<file path="src/rtl/apb_timer_if.sv">
// APB bus bundle between the CPU's APB master port and the timer slave.
interface apb_timer_if #(
    parameter int unsigned ADDR_WIDTH = 32,
    parameter int unsigned DATA_WIDTH = 32
);
    logic [ADDR_WIDTH-1:0] APB_paddr;
    logic [DATA_WIDTH-1:0] APB_pdata;
    logic [DATA_WIDTH-1:0] APB_prdata;
    logic                  APB_psel;
    logic                  APB_penable;
    logic                  APB_pwrite;
    logic [3:0]            APB_pstb;
    logic                  APB_pready;
    logic                  APB_perr;

    modport master (
        output APB_paddr, APB_pdata, APB_psel, APB_penable, APB_pwrite, APB_pstb,
        input  APB_prdata, APB_pready, APB_perr
    );

    modport slave (
        input  APB_paddr, APB_pdata, APB_psel, APB_penable, APB_pwrite, APB_pstb,
        output APB_prdata, APB_pready, APB_perr
    );
endinterface

</file>
<file path="src/rtl/apb_timer.sv">
// APB timer: prescaled 32-bit up-counter with compare match, wrap flag and
// a level interrupt; four word registers with one wait state per transfer.
module apb_timer #(
    parameter int unsigned ADDR_WIDTH = 32,
    parameter int unsigned DATA_WIDTH = 32
) (
    input  logic       clk,
    input  logic       rts_n,
    apb_timer_if.slave apb,
    output logic       interrupt
);

    localparam int unsigned NBYTES = DATA_WIDTH / 8;

    typedef enum logic {
        XFER_IDLE,
        XFER_ACK
    } xfer_e;

    xfer_e                 state_q, state_d;
    logic                  en_q, en_d;
    logic                  ie_q, ie_d;
    logic                  ar_q, ar_d;
    logic [7:0]            prescale_q, prescale_d;
    logic [7:0]            presc_q, presc_d;
    logic                  pend_q, pend_d;
    logic                  wrap_q, wrap_d;
    logic [DATA_WIDTH-1:0] count_q, count_d;
    logic [DATA_WIDTH-1:0] compare_q, compare_d;
    logic [DATA_WIDTH-1:0] prdata_q, prdata_d;
    logic                  perr_q, perr_d;
    logic                  irq_q, irq_d;

    logic [2:0]            reg_idx;
    logic                  access;
    logic                  wr_commit;
    logic                  tick;
    logic                  match;
    logic                  count_wr;
    logic                  pend_set, wrap_set, pend_clr, wrap_clr;
    logic [DATA_WIDTH-1:0] ctrl_word;
    logic [DATA_WIDTH-1:0] ctrl_new;
    logic [DATA_WIDTH-1:0] rd_mux;
    logic                  unused_addr;

    function automatic logic [DATA_WIDTH-1:0] merge_bytes(
        input logic [DATA_WIDTH-1:0] old_v,
        input logic [DATA_WIDTH-1:0] wdata,
        input logic [3:0]            stb
    );
        logic [DATA_WIDTH-1:0] r;
        r = old_v;
        for (int unsigned i = 0; i < NBYTES; i++) begin
            if (stb[i]) r[8*i +: 8] = wdata[8*i +: 8];
        end
        return r;
    endfunction

    assign reg_idx     = apb.APB_paddr[4:2];
    assign unused_addr = ^{apb.APB_paddr[ADDR_WIDTH-1:5], apb.APB_paddr[1:0]};
    assign access      = apb.APB_psel & apb.APB_penable;
    assign wr_commit   = access & apb.APB_pwrite & (state_q == XFER_ACK);
    assign tick        = en_q & (presc_q == prescale_q);
    assign match       = (count_q == compare_q);
    assign count_wr    = wr_commit & (reg_idx == 3'd2);

    always_comb begin
        ctrl_word       = '0;
        ctrl_word[0]    = en_q;
        ctrl_word[1]    = ie_q;
        ctrl_word[2]    = ar_q;
        ctrl_word[15:8] = prescale_q;
    end

    always_comb begin
        rd_mux = '0;
        case (reg_idx)
            3'd0:    rd_mux = ctrl_word;
            3'd1:    rd_mux[1:0] = {wrap_q, pend_q};
            3'd2:    rd_mux = count_q;
            3'd3:    rd_mux = compare_q;
            default: rd_mux = '0;
        endcase
    end

    always_comb begin
        state_d    = XFER_IDLE;
        prdata_d   = prdata_q;
        perr_d     = perr_q;
        en_d       = en_q;
        ie_d       = ie_q;
        ar_d       = ar_q;
        prescale_d = prescale_q;
        count_d    = count_q;
        compare_d  = compare_q;
        pend_set   = 1'b0;
        wrap_set   = 1'b0;
        pend_clr   = 1'b0;
        wrap_clr   = 1'b0;
        ctrl_new   = merge_bytes(ctrl_word, apb.APB_pdata, apb.APB_pstb);

        // Data/err are captured on the edge that raises pready, so the
        // master sees a snapshot from the end of the access cycle.
        if (access && state_q == XFER_IDLE) begin
            state_d  = XFER_ACK;
            prdata_d = reg_idx[2] ? '0 : rd_mux;
            perr_d   = reg_idx[2];
        end

        presc_d = (!en_q || tick) ? 8'd0 : presc_q + 8'd1;

        if (tick) begin
            if (match) pend_set = 1'b1;
            if (match && ar_q) begin
                count_d = '0;
            end else begin
                count_d = count_q + DATA_WIDTH'(1);
                if (count_q == '1 && !count_wr) wrap_set = 1'b1;
            end
        end

        if (wr_commit) begin
            case (reg_idx)
                3'd0: begin
                    en_d       = ctrl_new[0];
                    ie_d       = ctrl_new[1];
                    ar_d       = ctrl_new[2];
                    prescale_d = ctrl_new[15:8];
                end
                3'd1: begin
                    pend_clr = apb.APB_pstb[0] & apb.APB_pdata[0];
                    wrap_clr = apb.APB_pstb[0] & apb.APB_pdata[1];
                end
                3'd2:    count_d   = merge_bytes(count_q, apb.APB_pdata, apb.APB_pstb);
                3'd3:    compare_d = merge_bytes(compare_q, apb.APB_pdata, apb.APB_pstb);
                default: ;
            endcase
        end

        pend_d = (pend_q & ~pend_clr) | pend_set;
        wrap_d = (wrap_q & ~wrap_clr) | wrap_set;
        irq_d  = pend_q & ie_q;
    end

    always_ff @(posedge clk or negedge rts_n) begin
        if (!rts_n) begin
            state_q    <= XFER_IDLE;
            en_q       <= 1'b0;
            ie_q       <= 1'b0;
            ar_q       <= 1'b0;
            prescale_q <= '0;
            presc_q    <= '0;
            pend_q     <= 1'b0;
            wrap_q     <= 1'b0;
            count_q    <= '0;
            compare_q  <= '1;
            prdata_q   <= '0;
            perr_q     <= 1'b0;
            irq_q      <= 1'b0;
        end else begin
            state_q    <= state_d;
            en_q       <= en_d;
            ie_q       <= ie_d;
            ar_q       <= ar_d;
            prescale_q <= prescale_d;
            presc_q    <= presc_d;
            pend_q     <= pend_d;
            wrap_q     <= wrap_d;
            count_q    <= count_d;
            compare_q  <= compare_d;
            prdata_q   <= prdata_d;
            perr_q     <= perr_d;
            irq_q      <= irq_d;
        end
    end

    assign apb.APB_prdata = prdata_q;
    assign apb.APB_pready = (state_q == XFER_ACK);
    assign apb.APB_perr   = perr_q;
    assign interrupt      = irq_q;

endmodule

</file>
<file path="src/flat_wrapper.sv">
// flat-port wrapper written by rule: the top's interface ports become plain ports
module apb_timer_flat 
#(
    parameter int unsigned ADDR_WIDTH = 32,
    parameter int unsigned DATA_WIDTH = 32
)
  (clk, rts_n, interrupt, apb_APB_paddr, apb_APB_pdata, apb_APB_psel, apb_APB_penable, apb_APB_pwrite, apb_APB_pstb, apb_APB_prdata, apb_APB_pready, apb_APB_perr);
  apb_timer_if #(.ADDR_WIDTH(ADDR_WIDTH), .DATA_WIDTH(DATA_WIDTH)) apb_i ();
  input  logic clk;
  input  logic rts_n;
  output logic interrupt;
  input wire logic [$bits(apb_i.APB_paddr)-1:0] apb_APB_paddr;
  input wire logic [$bits(apb_i.APB_pdata)-1:0] apb_APB_pdata;
  input wire logic [$bits(apb_i.APB_psel)-1:0] apb_APB_psel;
  input wire logic [$bits(apb_i.APB_penable)-1:0] apb_APB_penable;
  input wire logic [$bits(apb_i.APB_pwrite)-1:0] apb_APB_pwrite;
  input wire logic [$bits(apb_i.APB_pstb)-1:0] apb_APB_pstb;
  output wire logic [$bits(apb_i.APB_prdata)-1:0] apb_APB_prdata;
  output wire logic [$bits(apb_i.APB_pready)-1:0] apb_APB_pready;
  output wire logic [$bits(apb_i.APB_perr)-1:0] apb_APB_perr;
  assign apb_i.APB_paddr = apb_APB_paddr;
  assign apb_i.APB_pdata = apb_APB_pdata;
  assign apb_i.APB_psel = apb_APB_psel;
  assign apb_i.APB_penable = apb_APB_penable;
  assign apb_i.APB_pwrite = apb_APB_pwrite;
  assign apb_i.APB_pstb = apb_APB_pstb;
  assign apb_APB_prdata = apb_i.APB_prdata;
  assign apb_APB_pready = apb_i.APB_pready;
  assign apb_APB_perr = apb_i.APB_perr;
  apb_timer #(.ADDR_WIDTH(ADDR_WIDTH), .DATA_WIDTH(DATA_WIDTH)) u_core (.clk(clk), .rts_n(rts_n), .apb(apb_i), .interrupt(interrupt));
endmodule
</file>
<file path="config.mk">
export PLATFORM = asap7
export DESIGN_NAME = apb_timer_flat
export DESIGN_NICKNAME = d
export VERILOG_FILES = /design/src/rtl/apb_timer_if.sv /design/src/rtl/apb_timer.sv /design/src/flat_wrapper.sv
export SDC_FILE = /design/constraint.sdc
export NUM_CORES = 1
export LEC_CHECK = 0
export ABC_AREA = 1
export CAP_MARGIN = 10
export CORE_MARGIN = 1
export CORE_UTILIZATION = 24
export CORNER = WC
export CTS_BUF_LIST = BUFx2_ASAP7_75t_R
export CTS_CLUSTER_DIAMETER = 30
export DETAILED_ROUTE_END_ITERATION = 10
export DONT_BUFFER_PORTS = 1
export PLACE_DENSITY_LB_ADDON = 0.05
export REMOVE_ABC_BUFFERS = 1
export SLEW_MARGIN = 20
export SYNTH_ARGS = -nofsm -noshare
export SYNTH_HDL_FRONTEND = slang
export SYNTH_SLANG_ARGS = --single-unit
</file>
<file path="constraint.sdc">
# times in ps, capacitances in fF
create_clock -name clk -period 471 [get_ports clk]
set_input_delay 23.55 -clock clk [delete_from_list [all_inputs] [get_ports clk]]
set_output_delay 23.55 -clock clk [all_outputs]
set_load 5 [all_outputs]
</file>
Yosys cells after proc, flatten, opt, wreduce, memory -nomap -nowiden

Index checks and enable logic that the tools add are counted.

$add $sub $neg: 2
Equality and inequality tests: 10
Multiplexer cells: 22
Bitwise operators: 15
Reduce and logical (&&, ||, !) cells: 13

Operators by type and width:

| cell                    | number |
|---|---|
| $mux W32                | 5 |
| $pmux W30 S3            | 1 |
| $mux W8                 | 5 |
| $add A32 B1 Y32 const B | 1 |
| $eq A32 B32 Y1          | 1 |
| $eq A32 B32 Y1 const B  | 1 |
| $reduce_and A3 Y1       | 6 |
| $ne A3 B3 Y1 const B    | 4 |
| $and A1 B1 Y1           | 10 |
| $mux W1                 | 10 |
| $add A8 B1 Y8 const B   | 1 |
| $eq A8 B8 Y1            | 1 |
| $pmux W2 S4             | 1 |
| $eq A3 B2 Y1 const B    | 2 |
| $eq A3 B1 Y1 const B    | 1 |
| $logic_and A1 B1 Y1     | 3 |
| $logic_not A3 Y1        | 1 |
| $not A1 Y1              | 3 |
| $logic_not A1 Y1        | 2 |
| $or A1 B1 Y1            | 2 |
| $logic_or A1 B1 Y1      | 1 |

Bits in registers: 120
Output and inout bits: 35
Word-level logic and storage cells: 81

Longest topological paths before layout

Gate-level depths: netlist of the first run.

Depth after elaboration: 10
Depth in mapped cells: 12
Mapped depth without buffers: 11

Worst setup path before layout of the first run

Ideal clock, no wire load.

Path type: flip-flop to flip-flop
Start point: register u_core.state_q (netlist: u_core.apb.APB_pready)
End point: register u_core.count_q[24]
Data arrival time: 430.4 ps
Required time: 434.7 ps
Setup slack: 4.4 ps
Stages on the path, launching flop included: 11
Buffers on the path: 3
Period minus slack after synthesis: 466.6 ps
Path through: DFFASRHQNx1 > INVx2 > AND4x1 > BUFx3 > AND2x2 > BUFx4f > INVx4 > NOR2x1 > BUFx3 > AOI21x1 > AOI21x1

Cells in the longest elaborated chain, start to end: 2
Elaborated cells on any way between the ends: 3
Classes of those cells: 1 x eq/ne; 1 x mux; 1 x bitwise

Ends and longest elaborated chain:

| element                                                   | RTL line         | source |
|---|---|---|
| start: declaration                                        | apb_timer.sv:20  | `xfer_e state_q, state_d;` |
| start signal: assignment                                  | apb_timer.sv:161 | `state_q <= state_d;` |
| $and A1 B1 Y1 *                                           | apb_timer.sv:62  | `assign wr_commit = access & apb.APB_pwrite & (state_q == XFER_ACK);` |
| $ne A3 B3 Y1 (no line) / $mux W32 (equally long branches) | -                |  |
| end signal: assignment                                    | apb_timer.sv:169 | `count_q <= count_d;` |
| end: declaration                                          | apb_timer.sv:28  | `logic [DATA_WIDTH-1:0] count_q, count_d;` |

Every way passes the cells marked *; elsewhere a longest branch is shown, timed or not.
A chain may end at the register's enable or synchronous reset.

Worst setup path after layout of the first run

Start point: register u_core.count_q[8]
End point: register u_core.count_q[28]

Cells in the longest elaborated chain, start to end: 6
Elaborated cells on any way between the ends: 7
Classes of those cells: 1 x add/sub; 1 x eq/ne; 4 x mux; 1 x reduce/logical

Ends and longest elaborated chain:

| element                                                                 | RTL line         | source |
|---|---|---|
| parallel branches: the longest is 2 deep, another holds $add A32 B1 Y32 | -                |  |
| $mux W32 *                                                              | apb_timer.sv:114 | `if (match && ar_q) begin` |
| $mux W32 *                                                              | apb_timer.sv:112 | `if (tick) begin` |
| $mux W32                                                                | apb_timer.sv:123 | `case (reg_idx)` |
| $mux W32 *                                                              | apb_timer.sv:122 | `if (wr_commit) begin` |

Mark *: on every way between the ends.

==> results.md, run 1 <==
- Leak: between 1500 and 2000 nW
- CTS root buf: BUFx2
- CTS Buf Count: 17
- Final setup fails: 15
- RR Startpoint: u_core.count_q[8]
- Average routed wire per standard cell: approximately 2.0 microns
- Critical Path Sink: u_core.count_q[28]
- Std cell rows: between 80 and 90
- Fin crit share: 100.9%
- Reg-to-reg slack, setup: -4 ps
- Gate Count Post-Synth: 857
- M4 WL: between 100 and 150 microns
- Vias in the first global route: 8795
- Max-cap violation count: 0
- Die Ht: approximately 24 microns
- Peak VDD IR: between 1500 and 2000 uV
- Max-slew headroom: a little under half
- Reg clk slew, reported paths: around 58 ps
- Worst flop-to-flop path endpoint: u_core.count_q[28]
- Syn avg cell area: 0.1358 sq um
- Port bufs: 0
- Gp weighted congestion: between 0.5 and 0.6
- CP Buf/Inv Count: 2
- Setup WS post-layout: -4.439 ps
- DR WL M3: 1549 microns
- Netlist cell types: 29
- Pre-antenna DRT Iters: 5
- Final ANT Viol Nets: 0
- IO Count: roughly 110
- Worst-path maximum fanout: 6
- Share of cells above drive strength 1: a little over two fifths
- Hpwl dp: roughly 2200 microns
- Setup crit start: u_core.count_q[8]
- Critical path startpoint category: flop
- Top FF cell, synth: DFFASRHQNx1
- # diodes: 0
- Worst min-delay path category: in -> reg
- CP endpoint kind: flop
- Fin util: 33.01%
- Worst-path cell chain: XOR2x2 > NOR2x1 > NAND2x1 > NOR2x1 > NAND2x1 > NOR3x1 > AOI21x1 > BUFx6f > BUFx6f > NAND2x1 > AOI21x1
- Area Growth Syn to Fin: 36.32%
- Pins Over Slew Limit: 0
- Setup Crit Path Kind: reg -> reg
- Total power: around 0.62 mW
- Worst endpoint required time: ~600 ps
- Yosys top cell area share: roughly two fifths
- Top cell by count, worst path: NAND2x1
- CP Depth: 11
- Total core area: between 400 and 500 sq um
- Worst Reg-to-Reg Cells: 11
- DP Worst Slack: -5.178 ps
- WP data arrival: 589 ps
- DR iter-0 viols: about 130
- H-tree Lvls: 4
- Initial Util: around a quarter
- Chip Width: about 24 microns
- Worst-margin pin slew: between 150 and 200 ps
- Post-Syn Area: roughly 120 sq um
- CTS tree: built
- Worst Skew: around 13 ps
- Final hold violation count: 0
- Register area share after synthesis: approximately 40%
- Residual DRC: 0
- Setup TNS: -24.95 ps
- Grt total ovfl: 0
- First-pass GRT wire length: around 4700 microns
- Total track usage: slightly below 7%
- Seq cells post-synth: 120
- FFs w/ async S/R, synth: 100.0%
- Final wirelength: approximately 3100 microns
- Fmax: ~2.1 GHz
- Largest net degree at the start of global routing: ~120
- Max incr delay on CP: roughly 130 ps
- Critical path's top delay family: simple AND/OR/NAND/NOR gates
- Die ar.: just under 600 sq um
- Final worst path period need: ~480 ps
- Most common library cells after synthesis: NOR2x1, DFFASRHQNx1, INVx1, AO21x1, NAND2x1
- Ys Warns: 1
- Hold WS: between 20 and 30 ps
- RSZ-0062 raised after global routing: true
- Cell Pwr Density: between 3000 and 4000 nW/um^2
- Vias per Instance: slightly below 6
- Via count: approximately 9000
- Skew-Pair Late Insertion Delay: roughly 150 ps
- Synth area leaders: DFFASRHQNx1, NOR2x1, AOI21x1
- Violated checks: negative setup slack
- Top-count cell post-synth: NOR2x1
- Synth area leader: DFFASRHQNx1
- M2 WL: roughly 1300 microns
- Status: finished with violations
- Top sig layer: M5
- Clk sinks: 120
- Max Root-Sink Buffers: 2
- Crit path max-delay cell type: DFFASRHQNx1
- Layout Nets: between 1000 and 1500
## report_power, final
part	internal [mW]	total (mW)	switching, mW
sequential	0.225	0.246	0.0216
clock	0.0441	0.138	0.0939
combinational	0.118	0.237	0.117
total	0.387	0.621	0.232
## cell families (layout without fill, tap and decap cells)
group	Yosys count	after routing	synth area share (%)
and+or+nand+nor	330	330	26.02
AOI/OAI and AO/OA	208	208	19.83
buffers and inverters	139	555	6.753
DFF	120	120	39.09
xor gates and xnor gates	59	59	8.269
other	1	120	0.03758
## flip-flops by register name, summed over array words and instances, names as in the netlist
| register | cells |
|---|---|
| u_core.count_q | 32 |
| u_core.en_q | 1 |
| u_core.prescale_q | 8 |
| u_core.compare_q | 32 |
| u_core.apb.APB_pready | 1 |
| u_core.wrap_q | 1 |
| u_core.ar_q | 1 |
| u_core.apb.APB_prdata | 32 |
| u_core.pend_q | 1 |
| u_core.interrupt | 1 |
| u_core.ie_q | 1 |
| u_core.presc_q | 8 |
| u_core.apb.APB_perr | 1 |
## layout make-up
| class | count | area (sq um) |
|---|---|---|
| tie | 120 | 5.249 |
| timing repair buffer | 431 | 33.69 |
| multi-input combinational | 597 | 63.06 |
| clock inverter | 9 | 0.6415 |
| tap | 162 | 4.724 |
| clock buffer | 23 | 1.677 |
| sequential | 120 | 45.49 |
| inverter | 92 | 4.112 |
| fill | 2553 | 322.0 |
## through the flow
stage / cells / area [sq um]
final: 1554 / 158.6
after global routing: 1554 / 158.6
after CTS: 1513 / 154.8
after detailed placement: 1225 / 133.5
after global placement: 1223 / 133.1
after floorplan: 929 / 117.8
## repair_timing
action / CTS / global route
setup buffers: 3 / 7
gates cloned: 0 / 2
hold buffers: 253 / 30
hold endpoints to repair: 231 / 70
setup endpoints to repair: 38 / 34
pin swaps: 3 / 4
## worst register-to-register path, delay by kind of cell, from the launching register on
family | cells | stage delay (ps)
buffers and inverters | 2 | 68
AO/OA/AOI/OAI | 2 | 42
XOR/XNOR | 1 | 65
AND/OR/NAND/NOR | 6 | 142
flip-flops | 1 | 127
## placed cells by master, fill, tap and decap left out, types with 5 or more instances in the layout
master	Yosys	final
XNOR2x2	9	9
OAI21x1	10	10
BUFx2	29	416
AND2x2	53	53
NAND2x1	74	74
AOI22x1	5	5
TIEHIx1	1	120
AND3x1	25	24
AOI21x1	69	69
BUFx3	15	18
XOR2x1	11	11
OAI22x1	25	25
NOR2x1	154	153
NAND3x1	10	10
DFFASRHQNx1	120	120
INVx1	90	88
INVx3	0	6
BUFx6f	0	10
NOR3x1	7	7
INVx2	1	5
XOR2x2	39	39
OA21x2	9	9
AO21x1	77	77
OA22x2	10	10
## metal layers
layer  vias up  GRT usage [%]
M2        5050          15.07
M1        3652              -
M3         238          13.56
M4          77          2.054
M6           0              0
M7           -              0
M5           0          2.279
## how the worst min path moves through the flow
| stage | from | endpoint | slack (ps) | depth (start not counted) |
|---|---|---|---|---|
| final | apb_APB_paddr[2] | u_core.apb.APB_prdata[11] | 28 | 6 |
| after global placement | rts_n | u_core.apb.APB_prdata[29] | 3 | 0 |
| after CTS | apb_APB_pdata[4] | u_core.compare_q[4] | -63 | 4 |
| after global routing | apb_APB_paddr[2] | u_core.apb.APB_prdata[11] | 0.2 | 6 |
| after detailed placement | rts_n | u_core.compare_q[28] | 2 | 0 |
| after floorplan | rts_n | u_core.compare_q[0] | -19 | 0 |
No activity file was read; power rests on OpenSTA's default activity.
==> run 2, diff against run 1 <==
- RECOVER_POWER: unset -> 50
==> run 2 against run 1 <==
Net effect:
- the run ends with max-slew violations, negative setup slack unresolved
- die area stayed put
- fmax hardly changed
- worst hold slack worse by 0.52 ps
- via count is 0.11% lower
- clock power hardly changed
- core utilization is 0.16 points lower
- non-clock buffer count stayed put
- global-route usage stayed put
- register-to-register slack hardly changed
- cell count stayed put
- largest power group unchanged
==> results.md, run 2 (synthesis results as in run 1) <==
- Status: finished with violations
- Violated checks: max-slew violations, negative setup slack
- Largest net degree at the start of global routing: 121 (unchanged)
- Residual DRC: 0 (unchanged)
- Hold Path End: u_core.apb.APB_prdata[11]
- Cell Pwr Density: 3923 nW/um^2 (+0.19%)
- Pre-antenna DRT Iters: 5 (unchanged)
- Final instance area: 157.9 sq um (-0.49%)
- Setup TNS: -27.74 ps (-2.786 ps)
- Final wirelength: 3112 microns (-0.16%)
- Final worst path period need: 475.6 ps (+0.1489 ps)
- DP Worst Slack: -5.178 ps (unchanged)
- CP endpoint kind: flop
- CTS Buf Count: 17 (unchanged)
- Layout fillers: 2558 (+0.20%)
- Peak VDD IR: 1525 uV (about the same)
- Reg-to-reg slack, setup: -5 ps (about the same)
- Sw frac: 37.47% (+0.048 points)
- Worst Skew: 13.38 ps (+0.2293 ps)
- Final ANT Viol Nets: 0 (unchanged)
- Reg clk slew, reported paths: 58 ps (about the same)
- Fmax: 2.103 GHz (about the same)
- RSZ-0062 raised after global routing: true
- Initial Util: 24.21% (unchanged)
- Fin util: 32.85% (-0.16 points)
- Worst-margin pin slew: 338.7 ps (+167.5 ps)
- Setup Crit Path Kind: reg -> reg
- Worst flop-to-flop path endpoint: u_core.count_q[28]
- CTS tree: built
- WP data arrival: 589 ps (about the same)
- Port bufs: 0 (unchanged)
- Worst-path maximum fanout: 6 (unchanged)
- Sequential Power Share: 39.8% (about the same)
- Layout Nets: 1452 (unchanged)
- # diodes: 0 (unchanged)
- Total power: 0.6193 mW (-0.30%)
- Clk sinks: 120 (unchanged)
- Area Growth Syn to Fin: 35.65%
- Total core area: 480.7 sq um (unchanged)
- Logic pwr share: 37.9% (-0.2 points)
- Average routed wire per standard cell: 2.003 microns (-0.16%)
- Die ar.: 577.0 sq um (unchanged)
- Clock power frac: 22.2% (about the same)
- Via count: 9007 (-0.11%)
- H-tree Lvls: 4 (unchanged)
- Share of cells above drive strength 1: 42.46% (unchanged)
- Fin crit share: 101.0% (about the same)
- Die Ht: 24.02 microns (unchanged)
- Final setup fails: 16 (+1)
- Setup WS post-layout: -4.588 ps (-0.1489 ps)
- Skew-Pair Late Insertion Delay: 147 ps (about the same)
- Placed insts: 1225 (unchanged)
- IO Count: 108 (unchanged)
- Fin cells: 1554 (unchanged)
- Psw: 0.2321 mW (-0.17%)
- RR Startpoint: u_core.count_q[0]
- WHS Path Cells: 6 (unchanged)
- Hold WS: 27.21 ps (-0.5168 ps)
- Chip Width: 24.02 microns (unchanged)
- First-pass GRT wire length: 4736 microns (unchanged)
- Hpwl dp: 2223 microns (unchanged)
- CTS root buf: BUFx2
- HP Start: apb_APB_paddr[2]
- Vias in the first global route: 8795 (unchanged)
- Std cell rows: 81 (unchanged)
- DR iter-0 viols: 116 (-7.9%)
- Total track usage: 6.745% (unchanged)
- Max-slew headroom: -5.848% (-52 points)
- Gp weighted congestion: 0.5305 (unchanged)
- Most common cell after layout, fill and taps aside: BUFx2
- Worst endpoint required time: 584 ps (about the same)
- Final hold violation count: 0 (unchanged)
- Max Root-Sink Buffers: 2 (unchanged)
- Max-cap violation count: 0 (unchanged)
- Grt total ovfl: 0 (unchanged)
- Critical path startpoint category: flop
- Worst min-delay path category: in -> reg
- Commonest non-fill, non-tap cells in the layout: BUFx2, NOR2x1, DFFASRHQNx1, TIEHIx1, INVx1
- Worst Reg-to-Reg Cells: 11 (unchanged)
- Leak: 1817 nW (-1.0%)
- Vias per Instance: 5.796 (-0.11%)
- Pins Over Slew Limit: 44 (+44)
- Internal power: 0.3854 mW (-0.37%)
- DP Area: 133.5 sq um (unchanged)
## run 2: cell types whose count changed in the layout (fill, tap and decap cells not counted)
cell / previous run / this run
BUFx3: 18 / 19
BUFx24: 1 / 0
BUFx4: 0 / 1
BUFx8: 2 / 0
BUFx16f: 1 / 0
BUFx2: 416 / 418
## run 2: how the worst max path moves through the flow
stage / from / end / slack, ps / depth (start not counted)
2_1_floorplan: u_core.apb.APB_pready / u_core.apb.APB_prdata[10] / -220 / 4
3_3_place_gp: u_core.compare_q[24] / u_core.count_q[1] / -1 / 10
3_5_place_dp: u_core.count_q[8] / u_core.count_q[1] / -5 / 10
4_1_cts: u_core.count_q[8] / u_core.count_q[27] / -14 / 10
5_1_grt: u_core.count_q[8] / u_core.count_q[28] / -28 / 11
6_report: u_core.count_q[0] / u_core.count_q[28] / -5 / 11
## run 2: what timing repair did
action | 4_1_cts | 5_1_grt
pin swaps | 3 | 4
cloned | 0 | 2
hold buffers | 253 | 30
hold endpoints to repair | 231 | 70
setup buffers | 3 | 7
setup endpoints to repair | 38 | 34
## run 2: power by group through the flow
| stage | registers [mW] | clock network (mW) | logic (mW) |
|---|---|---|---|
| after detailed placement | 0.253 | 0 | 0.199 |
| after floorplan | 0.264 | 0 | 0.145 |
| final | 0.247 | 0.138 | 0.235 |
| after CTS | 0.247 | 0.146 | 0.234 |
| after global routing | 0.249 | 0.156 | 0.250 |
| after global placement | 0.253 | 0 | 0.198 |
## run 2: metal layers
layer	track usage (%)	routed length [microns]
M2	15.07	1339
M3	13.56	1545
M4	2.054	131
M5	2.279	95
M6	0	0
M7	0	0
## run 2: critical path, stage by stage, from the launching register on
cell and delay, ps:
DFFASRHQNx1 127, XOR2x2 64, NOR2x1 18, NAND2x1 24, NOR2x1 20, NAND2x1 28
NOR3x1 32, AOI21x1 24, BUFx6f 35, BUFx6f 32, NAND2x1 18, AOI21x1 18
## run 2: area by class of cell
type	count	area [sq um]	area share (%)
inverters	92	4.112	2.604
well taps	162	4.724	2.992
clock buffers	23	1.677	1.062
clock inverters	9	0.6415	0.4064
flip-flops and latches	120	45.49	28.81
multi-input cells	597	63.06	39.94
tie cells	120	5.249	3.325
repair buffers	431	32.92	20.85
